==> src/rtl/load_arbiter_pkg.sv <==
// rtl/load_arbiter_pkg.sv - shared constants and FSM encoding for the load arbiter
package load_arbiter_pkg;

   localparam int DEF_NREQ      = 4;
   localparam int DEF_WIDTH     = 8;
   localparam int DEF_MAX_BURST = 4;

   typedef enum logic {
      ST_IDLE = 1'b0,
      ST_OWN  = 1'b1
   } arb_state_e;

endpackage

==> src/rtl/load_arbiter_rr_pick.sv <==
// rtl/load_arbiter_rr_pick.sv - round-robin search starting one past ptr
module rr_pick
   import load_arbiter_pkg::*;
#(
   parameter int NREQ = DEF_NREQ
) (
   input  logic [NREQ-1:0]         req,
   input  logic [$clog2(NREQ)-1:0] ptr,
   output logic                    valid,
   output logic [$clog2(NREQ)-1:0] index
);

   localparam int IW = $clog2(NREQ);

   // Walk the search order backwards so the last hit is the first in round-robin order.
   always_comb begin
      logic [IW-1:0] cand;
      valid = 1'b0;
      index = '0;
      cand  = '0;
      for (int i = NREQ; i >= 1; i--) begin
         cand = IW'((int'(ptr) + i) % NREQ);
         if (req[cand]) begin
            valid = 1'b1;
            index = cand;
         end
      end
   end

endmodule

==> src/rtl/load_arbiter.sv <==
// rtl/load_arbiter.sv - round-robin arbiter with bounded bursts driving a shared loadable register
module load_arbiter
   import load_arbiter_pkg::*;
#(
   parameter int NREQ      = DEF_NREQ,
   parameter int WIDTH     = DEF_WIDTH,
   parameter int MAX_BURST = DEF_MAX_BURST
) (
   input  logic                    clk,
   input  logic                    rst,
   input  logic [NREQ-1:0]         req,
   input  logic [NREQ*WIDTH-1:0]   data,
   output logic [NREQ-1:0]         ack,
   output logic                    load,
   output logic [WIDTH-1:0]        d_in,
   output logic [$clog2(NREQ)-1:0] grant_id
);

   localparam int IW = $clog2(NREQ);
   localparam int BW = (MAX_BURST > 1) ? $clog2(MAX_BURST) : 1;
   localparam logic [BW-1:0] BURST_LAST = BW'(MAX_BURST - 1);
   localparam logic [NREQ-1:0] ONE_HOT0 = NREQ'(1);

   arb_state_e       state;
   arb_state_e       state_next;
   logic [IW-1:0]    ptr;
   logic [BW-1:0]    burst_cnt;

   logic             rr_valid;
   logic [IW-1:0]    rr_index;
   logic             grant;
   logic [IW-1:0]    grant_idx;
   logic [BW-1:0]    burst_next;
   logic             owner_req;
   logic             others_req;
   logic [WIDTH-1:0] data_arr [NREQ];

   rr_pick #(
      .NREQ (NREQ)
   ) u_rr_pick (
      .req   (req),
      .ptr   (ptr),
      .valid (rr_valid),
      .index (rr_index)
   );

   always_comb begin
      for (int i = 0; i < NREQ; i++) begin
         data_arr[i] = data[i*WIDTH +: WIDTH];
      end
   end

   always_ff @(posedge clk) begin
      if (rst) begin
         state <= ST_IDLE;
      end else begin
         state <= state_next;
      end
   end

   always_comb begin
      state_next = state;
      case (state)
         ST_IDLE: if (|req)  state_next = ST_OWN;
         ST_OWN:  if (!(|req)) state_next = ST_IDLE;
         default: state_next = ST_IDLE;
      endcase
   end

   // In OWN, ptr equals grant_id, so the rr search naturally visits the owner last.
   always_comb begin
      owner_req  = (state == ST_OWN) && req[grant_id];
      others_req = |(req & ~(ONE_HOT0 << grant_id));
      grant      = 1'b0;
      grant_idx  = rr_index;
      burst_next = burst_cnt;
      if (owner_req && (burst_cnt < BURST_LAST)) begin
         grant      = 1'b1;
         grant_idx  = grant_id;
         burst_next = burst_cnt + 1'b1;
      end else if (owner_req && !others_req) begin
         grant      = 1'b1;
         grant_idx  = grant_id;
         burst_next = burst_cnt;
      end else if (rr_valid) begin
         grant      = 1'b1;
         grant_idx  = rr_index;
         burst_next = '0;
      end
   end

   always_ff @(posedge clk) begin
      if (rst) begin
         ptr       <= IW'(NREQ - 1);
         burst_cnt <= '0;
         ack       <= '0;
         load      <= 1'b0;
         d_in      <= '0;
         grant_id  <= '0;
      end else begin
         load <= grant;
         ack  <= grant ? (ONE_HOT0 << grant_idx) : '0;
         if (grant) begin
            ptr       <= grant_idx;
            grant_id  <= grant_idx;
            d_in      <= data_arr[grant_idx];
            burst_cnt <= burst_next;
         end
      end
   end

endmodule

==> config.mk <==
export PLATFORM = asap7
export DESIGN_NAME = load_arbiter
export DESIGN_NICKNAME = d
export VERILOG_FILES = /design/src/rtl/load_arbiter_pkg.sv /design/src/rtl/load_arbiter_rr_pick.sv /design/src/rtl/load_arbiter.sv
export SDC_FILE = /design/constraint.sdc
export NUM_CORES = 1
export LEC_CHECK = 0
export BUFFER_PORTS_ARGS = -buffer_cell BUFx2_ASAP7_75t_R
export CORE_ASPECT_RATIO = 0.8
export CORE_MARGIN = 3
export CORE_UTILIZATION = 45
export CORNER = TC
export CTS_CLUSTER_DIAMETER = 8
export DETAILED_ROUTE_END_ITERATION = 12
export GPL_TIMING_DRIVEN = 0
export PLACE_DENSITY_LB_ADDON = 0.12
export SYNTH_ARGS = -nofsm -noshare
export SYNTH_HDL_FRONTEND = slang
export SYNTH_HIERARCHICAL = 1
export SYNTH_MINIMUM_KEEP_SIZE = 0
export SYNTH_SLANG_ARGS = --single-unit
==> constraint.sdc <==
# times in ps, capacitances in fF
create_clock -name clk -period 770 [get_ports clk]
set_input_delay 115.5 -clock clk [delete_from_list [all_inputs] [get_ports clk]]
set_output_delay 115.5 -clock clk [all_outputs]
set_load 2 [all_outputs]
==> results of run 1 <==
==> cells by family (layout without fill, tap and decap cells) <==
group	after synthesis	in the layout
AOI/OAI and AO/OA	53	53
buffers and inverters	33	89
DFF	20	20
and+or+nand+nor	44	44
==> metal layers <==
layer / global-route usage [%] / up-vias
M7: 0 / -
M3: 6.63 / 88
M1: - / 653
M5: 3.83 / 0
M6: 0 / 0
M4: 2.55 / 49
M2: 6.90 / 802
==> where the power goes <==
part | internal (mW) | leakage [nW] | switching, mW
logic | 0.0224 | 14.9 | 0.0214
registers | 0.0377 | 4.51 | 0.00222
clock network | 0.00459 | 0.281 | 0.0102
total | 0.0647 | 19.6 | 0.0338
==> Yosys cell counts (all sizes together) <==
cell type,number
AND2,9
AND3,21
AO21,27
AO22,1
AO221,1
AO222,8
AO32,3
AOI21,4
AOI211,2
AOI22,3
BUF,6
DFFHQN,20
INV,27
NAND2,3
NOR2,4
OA21,3
OA211,1
OR2,1
OR3,2
OR4,2
OR5,2
==> worst max-delay path, delay by kind of cell <==
| family | cells | cell delay, ps |
|---|---|---|
| buf+inv | 2 | 55 |
| compound gates | 6 | 180 |
| simple gates | 3 | 77 |
==> state kept, by name, summed over array words and instances (netlist names) <==
signal,flops
ack,4
burst_cnt,2
d_in,8
grant_id,2
load,1
ptr,2
state,1
==> stage by stage <==
stage | cells | util [%] | setup slack, ps | hold WS (ps) | area (um2)
finish | 246 | 61.6 | 385 | 53.0 | 23.3
global route | 246 | 61.6 | 377 | 54.7 | 23.3
CTS | 246 | 61.6 | 386 | 52.5 | 23.3
detailed placement | 242 | 60.8 | 332 | 53.7 | 23.1
global placement | 242 | 60.8 | 338 | 54.2 | 23.1
floorplan | 150 | - | 388 | 51.6 | 18.1
==> cell usage in the layout (no fill, tap or decap), types with 2 or more instances in the layout <==
master / instances
AOI22x1: 3
AO21x1: 26
BUFx6f: 2
INVx1: 25
DFFHQNx1: 20
OR5x1: 2
AO32x1: 3
AND2x4: 2
NAND2x1: 2
AND3x1: 21
OR4x1: 2
BUFx2: 56
OR3x1: 2
NOR2x1: 4
AOI21x1: 4
OA21x2: 3
AOI211x1: 2
AND2x2: 7
AO222x2: 8
==> final cells by class <==
class / count / area, um2
Fill cell: 230 / 14.6
Multi-Input combinational cell: 97 / 10.2
Sequential cell: 20 / 5.83
Timing Repair Buffer: 52 / 3.79
Inverter: 27 / 1.24
Tap cell: 40 / 1.17
Buffer: 6 / 0.831
Clock buffer: 3 / 0.219
Clock inverter: 1 / 0.0729
==> worst max-delay path by stage <==
stage / startpoint / endpoint / slack [ps] / depth (start not counted)
2_1_floorplan: req[3] / d_in[6] / 388 / 10
3_3_place_gp: req[3] / d_in[6] / 338 / 11
3_5_place_dp: req[3] / d_in[4] / 332 / 11
4_1_cts: req[3] / d_in[6] / 386 / 11
5_1_grt: req[3] / d_in[6] / 377 / 11
6_report: req[3] / d_in[6] / 385 / 11
==> impl_metrics.env, run 1 <==
export IMPL_drive_gt1_share_pct=42.7
export IMPL_netlist_area_um2=18.1
export IMPL_critical_path_max_fanout=10
export IMPL_max_stage_delay_ps=41
export IMPL_worst_setup_path_start_kind="input port"
export IMPL_cts_tree="done"
export IMPL_dr_total_vias=1592
export IMPL_cts_setup_buffers=0
export IMPL_synthCells=150
export IMPL_highest_layer="M5"
export IMPL_vias_per_cell=6.47
export IMPL_power_uw=98.5
export IMPL_clk_pin_slew_ps=38
export IMPL_yosysWarnings=33
export IMPL_ys_seq_area_share_pct=32.2
export IMPL_hpwl_um=424
export IMPL_power_density_nw_per_um2=4220
export IMPL_track_usage_pct=3.97
export IMPL_gp_congestion=0.476
export IMPL_holdPathEnd="ptr[1]"
export IMPL_antenna_cells=0
export IMPL_outcome="completed"
export IMPL_r2r_end="d_in[6]"
export IMPL_grt_start_max_net_pins=13
export IMPL_core_area_um2=37.9
export IMPL_cpMostUsedCell="AO21x1"
export IMPL_io_pins=53
export IMPL_cellLeakagePower_nw=19.6
export IMPL_dr_pass1_iters=4
export IMPL_fin_skew_ps=4.25
export IMPL_insertion_delay_ps=48
export IMPL_cts_sinks=20
export IMPL_max_freq_mhz=2600
export IMPL_m2_length_um=152
export IMPL_synth_area_leaders="DFFHQNx1, AO21x1, AND3x1"
export IMPL_fin_nets=245
export IMPL_die_y_um=11.7
export IMPL_fin_setup_tns_ps=0
export IMPL_rows=20
export IMPL_rsz0062_at_grt="false"
export IMPL_drt_iter0_drc=41
export IMPL_wire_per_inst_um=2.02
export IMPL_worstReg2RegStart="ptr[1]"
export IMPL_ys_ff_latch=20
export IMPL_synth_comb_area_leader="compound AO/OA/AOI/OAI gates"
export IMPL_cts_buffers=3
export IMPL_hold_viol=0
export IMPL_io_buffers=52
export IMPL_cap_viol_max_count=0
export IMPL_criticalPathCategory="in -> reg"
export IMPL_r2r_slack_ps=391
export IMPL_required_ps=816
export IMPL_max_slew_worst_pin_slew_ps=79.3
export IMPL_hold_path_cell_count=1
export IMPL_synthAdderAreaFrac_pct=0
export IMPL_synth_simple_area_share_pct=22.7
export IMPL_maxSlewViolCount=0
export IMPL_clockBufferDepth=2
export IMPL_avgSynthCellArea_um2=0.121
export IMPL_die_area_um2=153
export IMPL_ant_nets=0
export IMPL_grt_pass1_wl_um=757
export IMPL_postCtsHoldBufs=0
export IMPL_crit_chain="BUFx2 -> AND2x2 -> AO21x1 -> AO32x1 -> AO21x1 -> AND3x1 -> AOI22x1 -> NAND2x2 -> BUFx6f -> AO21x1 -> AO222x2"
export IMPL_post_cts_resized=0
export IMPL_dieWidth_um=13.1
export IMPL_end_kind="flip-flop"
export IMPL_area_delta_synth_final_pct=29.0
export IMPL_slowest_stage="AOI22x1"
export IMPL_wl_m4_um=63
export IMPL_synthesis_nets=188
export IMPL_dr_wl_m3_um=193
export IMPL_initial_core_util_pct=47.7
export IMPL_hold_path_class="reg -> reg"
export IMPL_ir_drop_uv=1060
export IMPL_grt_pass1_vias=1602
export IMPL_min_period_ps=385
export IMPL_cp_arrival_ps=432
export IMPL_hp_start="ptr[1]"
export IMPL_synth_cell_types=30
export IMPL_setup_violations=0
export IMPL_cts_root_buf="BUFx2"
export IMPL_wirelength_um=498
export IMPL_period_share_pct=50.0
export IMPL_reg2reg_depth=11
export IMPL_gr_total_overflow=0
export IMPL_synth_top_area_share_pct=32.2
export IMPL_drc=0
export IMPL_synth_xor_area_share_pct=0
export IMPL_maxSlewHeadroom_pct=75.2
export IMPL_cts_max_level=1
export IMPL_yosys_area_top_type="DFFHQNx1"
export IMPL_synth_compound_area_share_pct=33.6
No activity file was read; power rests on OpenSTA's default activity.
==> run 2: changes to the inputs <==
==> constraint.sdc (replaced) <==
# times in ps, capacitances in fF
create_clock -name clk -period 310 [get_ports clk]
set_input_delay 46.5 -clock clk [delete_from_list [all_inputs] [get_ports clk]]
set_output_delay 46.5 -clock clk [all_outputs]
set_load 2 [all_outputs]
==> run 2 against run 1 <==
Net effect: final area is 6.5% higher; power rose to 2.7 times the previous value; clock power increased by 150%; worst hold slack worse by 43 ps; the run now ends with setup timing unresolved; clock skew fell by 0.70 ps; first-iteration DRC count increased by 61%; setup slack lost 410 ps; critical path depth unchanged; largest cell class unchanged; global-route usage about the same; sequential power up 150%; wire length is 6.0% higher.
==> impl_metrics.env, run 2 (synthesized netlist as in run 1, its figures left out) <==
export IMPL_power_uw=264
export IMPL_layout_commonest_cell="BUFx2"
export IMPL_fin_util_pct=65.6
export IMPL_maxSlewHeadroom_pct=83.0
export IMPL_insertion_delay_ps=48
export IMPL_track_usage_pct=3.96
export IMPL_gr_total_overflow=0
export IMPL_crit_chain="INVx2 -> AND2x2 -> AO21x1 -> AO32x1 -> AO21x1 -> AND3x1 -> AOI22x1 -> BUFx6f -> AND3x1 -> AO21x1 -> AO222x2"
export IMPL_wirelength_um=528
export IMPL_dr_wl_m3_um=207
export IMPL_fin_nets=257
export IMPL_hold_path_class="in -> reg"
export IMPL_cellLeakagePower_nw=21.9
export IMPL_period_share_pct=109
export IMPL_rsz0062_at_grt="true"
export IMPL_vias_per_cell=6.51
export IMPL_max_freq_mhz=2960
export IMPL_dr_total_vias=1679
export IMPL_die_y_um=11.7
export IMPL_cts_max_level=1
export IMPL_cts_buffers=3
export IMPL_reg_largest_list="d_in: 8 flops, ack: 4 flops"
export IMPL_hpwl_um=424
export IMPL_cts_tree="done"
export IMPL_cp_arrival_ps=375
export IMPL_area_delta_synth_final_pct=37.4
export IMPL_power_density_nw_per_um2=10600
export IMPL_placed_cell_area_um2=23.2
export IMPL_violations="setup timing"
export IMPL_crit_buf_inv=2
export IMPL_rows=20
export IMPL_postCtsHoldBufs=0
export IMPL_fin_skew_ps=3.55
export IMPL_drive_gt1_share_pct=46.8
export IMPL_hold_viol=0
export IMPL_io_pins=53
export IMPL_clockBufferDepth=2
export IMPL_min_period_ps=338
export IMPL_cap_viol_max_count=0
export IMPL_required_ps=347
export IMPL_setup_violations=12
export IMPL_max_slew_worst_pin_slew_ps=54.3
export IMPL_dieWidth_um=13.1
export IMPL_grt_pass1_wl_um=761
export IMPL_clk_pin_slew_ps=38
export IMPL_wl_m4_um=73
export IMPL_initial_core_util_pct=47.7
export IMPL_critical_path_max_fanout=10
export IMPL_holdWs_ps=9.73
export IMPL_path_delay_family="compound AO/OA/AOI/OAI gates"
export IMPL_drt_iter0_drc=66
export IMPL_io_buffers=52
export IMPL_dr_pass1_iters=2
export IMPL_max_stage_delay_ps=65
export IMPL_gp_congestion=0.473
export IMPL_grt_pass1_vias=1604
export IMPL_largest_register="d_in"
export IMPL_criticalPathCategory="reg -> reg"
export IMPL_antenna_cells=0
export IMPL_wire_per_inst_um=2.05
export IMPL_grt_start_max_net_pins=13
export IMPL_worst_setup_path_start_kind="flip-flop"
export IMPL_slowest_stage="DFFHQNx1"
export IMPL_drc=0
export IMPL_ant_nets=0
export IMPL_core_area_um2=37.9
export IMPL_m2_length_um=157
export IMPL_fin_area_um2=24.9
export IMPL_ir_drop_uv=3140
export IMPL_largest_reg_flops=8
export IMPL_maxSlewViolCount=0
export IMPL_fin_ws_ps=-28.1
export IMPL_cts_root_buf="BUFx2"
export IMPL_outcome="finished, violations left"
export IMPL_layout_common_cells="BUFx2, AO21x1, INVx1"
export IMPL_cts_sinks=20
export IMPL_end_kind="flip-flop"
export IMPL_cpMostUsedCell="AO21x1"
export IMPL_die_area_um2=153
[run 2: final timing paths]
check / endpoint / cells after the start / from / slack [ps]
worst max register to register: d_in[6] / 11 / ptr[1] / -28
worst max-delay path: d_in[6] / 11 / ptr[1] / -28
worst min register to register: ptr[0] / 1 / ptr[0] / 56
worst min-delay path: burst_cnt[1] / 2 / rst / 10
[run 2: area by class of cell]
class	count	area, um2
Buffer	6	0.919
Sequential cell	20	5.85
Fill cell	217	13.0
Clock buffer	3	0.219
Multi-Input combinational cell	98	10.4
Clock inverter	1	0.0729
Tap cell	40	1.17
Timing Repair Buffer	63	4.99
Inverter	27	1.25
[run 2: layer usage]
layer,track usage [%],vias up
M1,-,678
M2,6.86,829
M3,6.32,113
M4,2.71,57
M5,4.07,2
M6,0,0
M7,0,-
[run 2: repair_timing]
action | in CTS | in global routing
endpoints found under the setup margin | 16 | 16
pin swaps | 4 | 7
endpoints found under the hold margin | 0 | 0
cloned | 0 | 1
resized for setup | 4 | 4
setup buffers | 7 | 4
[run 2: metrics by stage]
stage,TNS [ps],instances,setup slack (ps)
3_5_place_dp,-630,242,-59.1
2_1_floorplan,-284,150,-31.3
3_3_place_gp,-549,242,-53.5
5_1_grt,-443,258,-42.7
4_1_cts,-267,253,-29.8
6_report,-283,258,-28.1
[run 2: report_power, final]
| group | switching, mW | internal (mW) | leakage, nW | total (mW) |
|---|---|---|---|---|
| Sequential | 0.00565 | 0.0937 | 4.57 | 0.0994 |
| Combinational | 0.0577 | 0.0698 | 17.0 | 0.128 |
| Clock | 0.0256 | 0.0114 | 0.281 | 0.0370 |
| Total | 0.0889 | 0.175 | 21.9 | 0.264 |
==> run 3: changes to the inputs <==
--- a/config.mk
+++ b/config.mk
@@ -5,11 +5,13 @@
 export SDC_FILE = /design/constraint.sdc
 export NUM_CORES = 1
 export LEC_CHECK = 0
+export ABC_AREA = 1
 export BUFFER_PORTS_ARGS = -buffer_cell BUFx2_ASAP7_75t_R
 export CORE_ASPECT_RATIO = 0.8
 export CORE_MARGIN = 3
-export CORE_UTILIZATION = 45
+export CORE_UTILIZATION = 50
 export CORNER = TC
+export CTS_BUF_LIST = BUFx2_ASAP7_75t_R
 export CTS_CLUSTER_DIAMETER = 8
 export DETAILED_ROUTE_END_ITERATION = 12
 export GPL_TIMING_DRIVEN = 0
==> run 3 against run 2 <==
Net effect: final cell count rose by 38%; worst hold slack gained 16 ps; synthesized cell count rose by 57%; critical path type unchanged; combinational power rose to 5.4 times the previous value; count of clock-buffer cells in the layout did not move; largest power group unchanged; the run still ends with setup timing unresolved; area after synthesis is 44% higher; core utilization increased by 6.4 points; clock power is essentially flat; first-iteration DRC count decreased by 53%; largest cell class unchanged.
==> impl_metrics.env, run 3 <==
export IMPL_outcome="finished, violations left"
export IMPL_violations="setup timing"
export IMPL_hpwl_um=502
export IMPL_fin_util_pct=72.0
export IMPL_cpMostUsedCell="OAI21x1"
export IMPL_dieWidth_um=14.1
export IMPL_seqPwrFrac_pct=15.9
export IMPL_ant_nets=0
export IMPL_cts_buffers=3
export IMPL_fin_nets=350
export IMPL_grt_pass1_wl_um=941
export IMPL_hold_path_class="in -> reg"
export IMPL_synth_most_common_cell="INVx1"
export IMPL_grt_start_max_net_pins=13
export IMPL_largest_reg_flops=8
export IMPL_cts_tree="done"
export IMPL_clockPowerShare_pct=4.3
export IMPL_die_area_um2=175
export IMPL_fin_setup_tns_ps=-248
export IMPL_initial_core_util_pct=54.7
export IMPL_dr_wl_m3_um=226
export IMPL_holdWs_ps=25.9
export IMPL_vias_per_cell=5.61
export IMPL_synth_top_area_share_pct=22.5
export IMPL_layout_commonest_cell="BUFx2"
export IMPL_required_ps=346
export IMPL_cap_viol_max_count=0
export IMPL_hold_viol=0
export IMPL_netSwitchingPower_uw=421
export IMPL_avgSynthCellArea_um2=0.110
export IMPL_cp_arrival_ps=372
export IMPL_rows=22
export IMPL_cts_root_buf="BUFx2"
export IMPL_rsz0062_at_grt="true"
export IMPL_die_y_um=12.4
export IMPL_dr_total_vias=1992
export IMPL_m2_length_um=239
export IMPL_worstReg2RegStart="ptr[0]"
export IMPL_ys_flop_type="DFFHQNx1"
export IMPL_crit_path_start="ptr[0]"
export IMPL_gr_total_overflow=0
export IMPL_maxSlewHeadroom_pct=84.9
export IMPL_clk_pin_slew_ps=39
export IMPL_critical_path_max_fanout=6
export IMPL_combPwrFrac_pct=79.9
export IMPL_hp_start="rst"
export IMPL_layout_common_cells="BUFx2, INVx1, OAI21x1"
export IMPL_criticalPathCategory="reg -> reg"
export IMPL_netlist_area_um2=26.0
export IMPL_reg_largest_list="d_in: 8 flops, ack: 4 flops"
export IMPL_ir_drop_uv=10100
export IMPL_io_buffers=52
export IMPL_grt_pass1_vias=1971
export IMPL_clockBufferDepth=2
export IMPL_fin_cells=355
export IMPL_yosys_area_top_type="DFFHQNx1"
export IMPL_synthesis_nets=273
export IMPL_maxSlewViolCount=0
export IMPL_end_kind="flip-flop"
export IMPL_cellLeakagePower_nw=29.3
export IMPL_worst_setup_path_start_kind="flip-flop"
export IMPL_gp_congestion=0.532
export IMPL_insertion_delay_ps=49
export IMPL_fillCellCount=272
export IMPL_ys_seq_area_share_pct=22.5
export IMPL_slowest_stage="DFFHQNx1"
export IMPL_cts_max_level=1
export IMPL_power_density_nw_per_um2=25400
export IMPL_wire_per_inst_um=1.73
export IMPL_drive_gt1_share_pct=40.8
export IMPL_synth_cell_types=27
export IMPL_setup_violations=15
export IMPL_cts_sinks=20
export IMPL_largest_register="d_in"
export IMPL_synth_area_leaders="DFFHQNx1, OAI21x1, NAND2x1"
export IMPL_pre_cts_ws_ps=-75.9
export IMPL_max_slew_worst_pin_slew_ps=48.4
export IMPL_synthTopCellsByCount="INVx1, OAI21x1, NAND2x1"
export IMPL_fin_ws_ps=-25.6
export IMPL_fin_skew_ps=5.39
export IMPL_track_usage_pct=4.25
export IMPL_max_stage_delay_ps=60
export IMPL_io_pins=53
export IMPL_synthArstFlopShare_pct=0
export IMPL_drc=0
export IMPL_ys_ff_latch=20
export IMPL_switching_share_pct=48.6
export IMPL_min_period_ps=336
export IMPL_dr_pass1_iters=2
export IMPL_period_share_pct=108
export IMPL_fin_area_um2=34.2
export IMPL_antenna_cells=0
export IMPL_yosysWarnings=33
export IMPL_area_delta_synth_final_pct=31.6
export IMPL_drt_iter0_drc=31
export IMPL_synthCells=235
export IMPL_wl_m4_um=79
export IMPL_power_uw=867
export IMPL_max_freq_mhz=2980
export IMPL_dp_cells=331
export IMPL_core_area_um2=47.5
export IMPL_wirelength_um=614
export IMPL_p_int_uw=445
export IMPL_crit_chain="INVx1 -> BUFx6f -> XOR2x2 -> BUFx3 -> OAI21x1 -> INVx1 -> AOI21x1 -> NOR2x1 -> NAND2x2 -> NAND2x2 -> BUFx3 -> AND2x2 -> OAI21x1 -> OAI21x1"
export IMPL_placed_cell_area_um2=31.6
==> run 3: cell types whose count changed after synthesis, moves of 9 or more <==
| cell | delta |
|---|---|
| OAI21x1 | +37 |
| NOR2x1 | +15 |
| AND2x2 | +9 |
| AO21x1 | -25 |
| INVx1 | +28 |
| NAND2x1 | +25 |
| AND3x1 | -16 |
| AOI21x1 | +14 |
==> run 3: cells by family (layout without fill, tap and decap cells) <==
kind of cell	count (synthesis)	count (layout)	synth area share [%]
simple gates	81	81	30.5
flops	20	20	22.5
buf+inv	66	142	15.8
compound gates	66	66	30.0
xor+xnor	2	2	1.24
==> run 3: power groups by stage <==
stage / clock (mW) / sequential, mW / combinational [mW]
floorplan: 0 / 0.141 / 0.535
global placement: 0 / 0.142 / 0.610
detailed placement: 0 / 0.142 / 0.615
CTS: 0.0378 / 0.138 / 0.665
global route: 0.0397 / 0.138 / 0.728
finish: 0.0371 / 0.137 / 0.692
==> run 3: repair_timing <==
action | 4_1_cts | 5_1_grt
endpoints found under the setup margin | 16 | 16
hold endpoints to repair | 0 | 0
pin swaps | 6 | 6
cloned | 0 | 1
resized for setup | 5 | 8
setup buffers | 11 | 8
hold buffers | 0 | 0
==> run 3: final timing paths <==
check                                     to  slack (ps)  cells after the start
worst max-delay path                 d_in[6]         -26                     14
worst min-delay path            burst_cnt[1]          26                      3
worst max register to register       d_in[6]         -26                     14
worst min register to register        ptr[1]          57                      1
==> run 3: cell type report <==
class	count	area (um2)	area share, %
inverters	57	2.81	8.24
clock inverters	1	0.0729	0.213
flip-flops and latches	20	5.83	17.1
well taps	44	1.28	3.76
clock buffers	3	0.219	0.640
repair buffers	72	5.64	16.5
multi-input cells	149	16.7	48.8
plain buffers	9	1.63	4.78
==> run 3: routing by layer <==
layer,share of wire (%),vias to the layer above,global-route usage [%]
M7,0,-,0
M6,0,0,0
M5,11,0,2.62
M4,13,29,2.86
M3,37,87,6.64
M2,39,998,9.05
M1,-,878,-
==> run 3: worst max-delay path, delay by kind of cell, from the launching register on <==
kind | cells | cell delay (ps)
compound gates | 4 | 47
xor+xnor | 1 | 40
simple gates | 4 | 76
flops | 1 | 60
buf+inv | 5 | 98
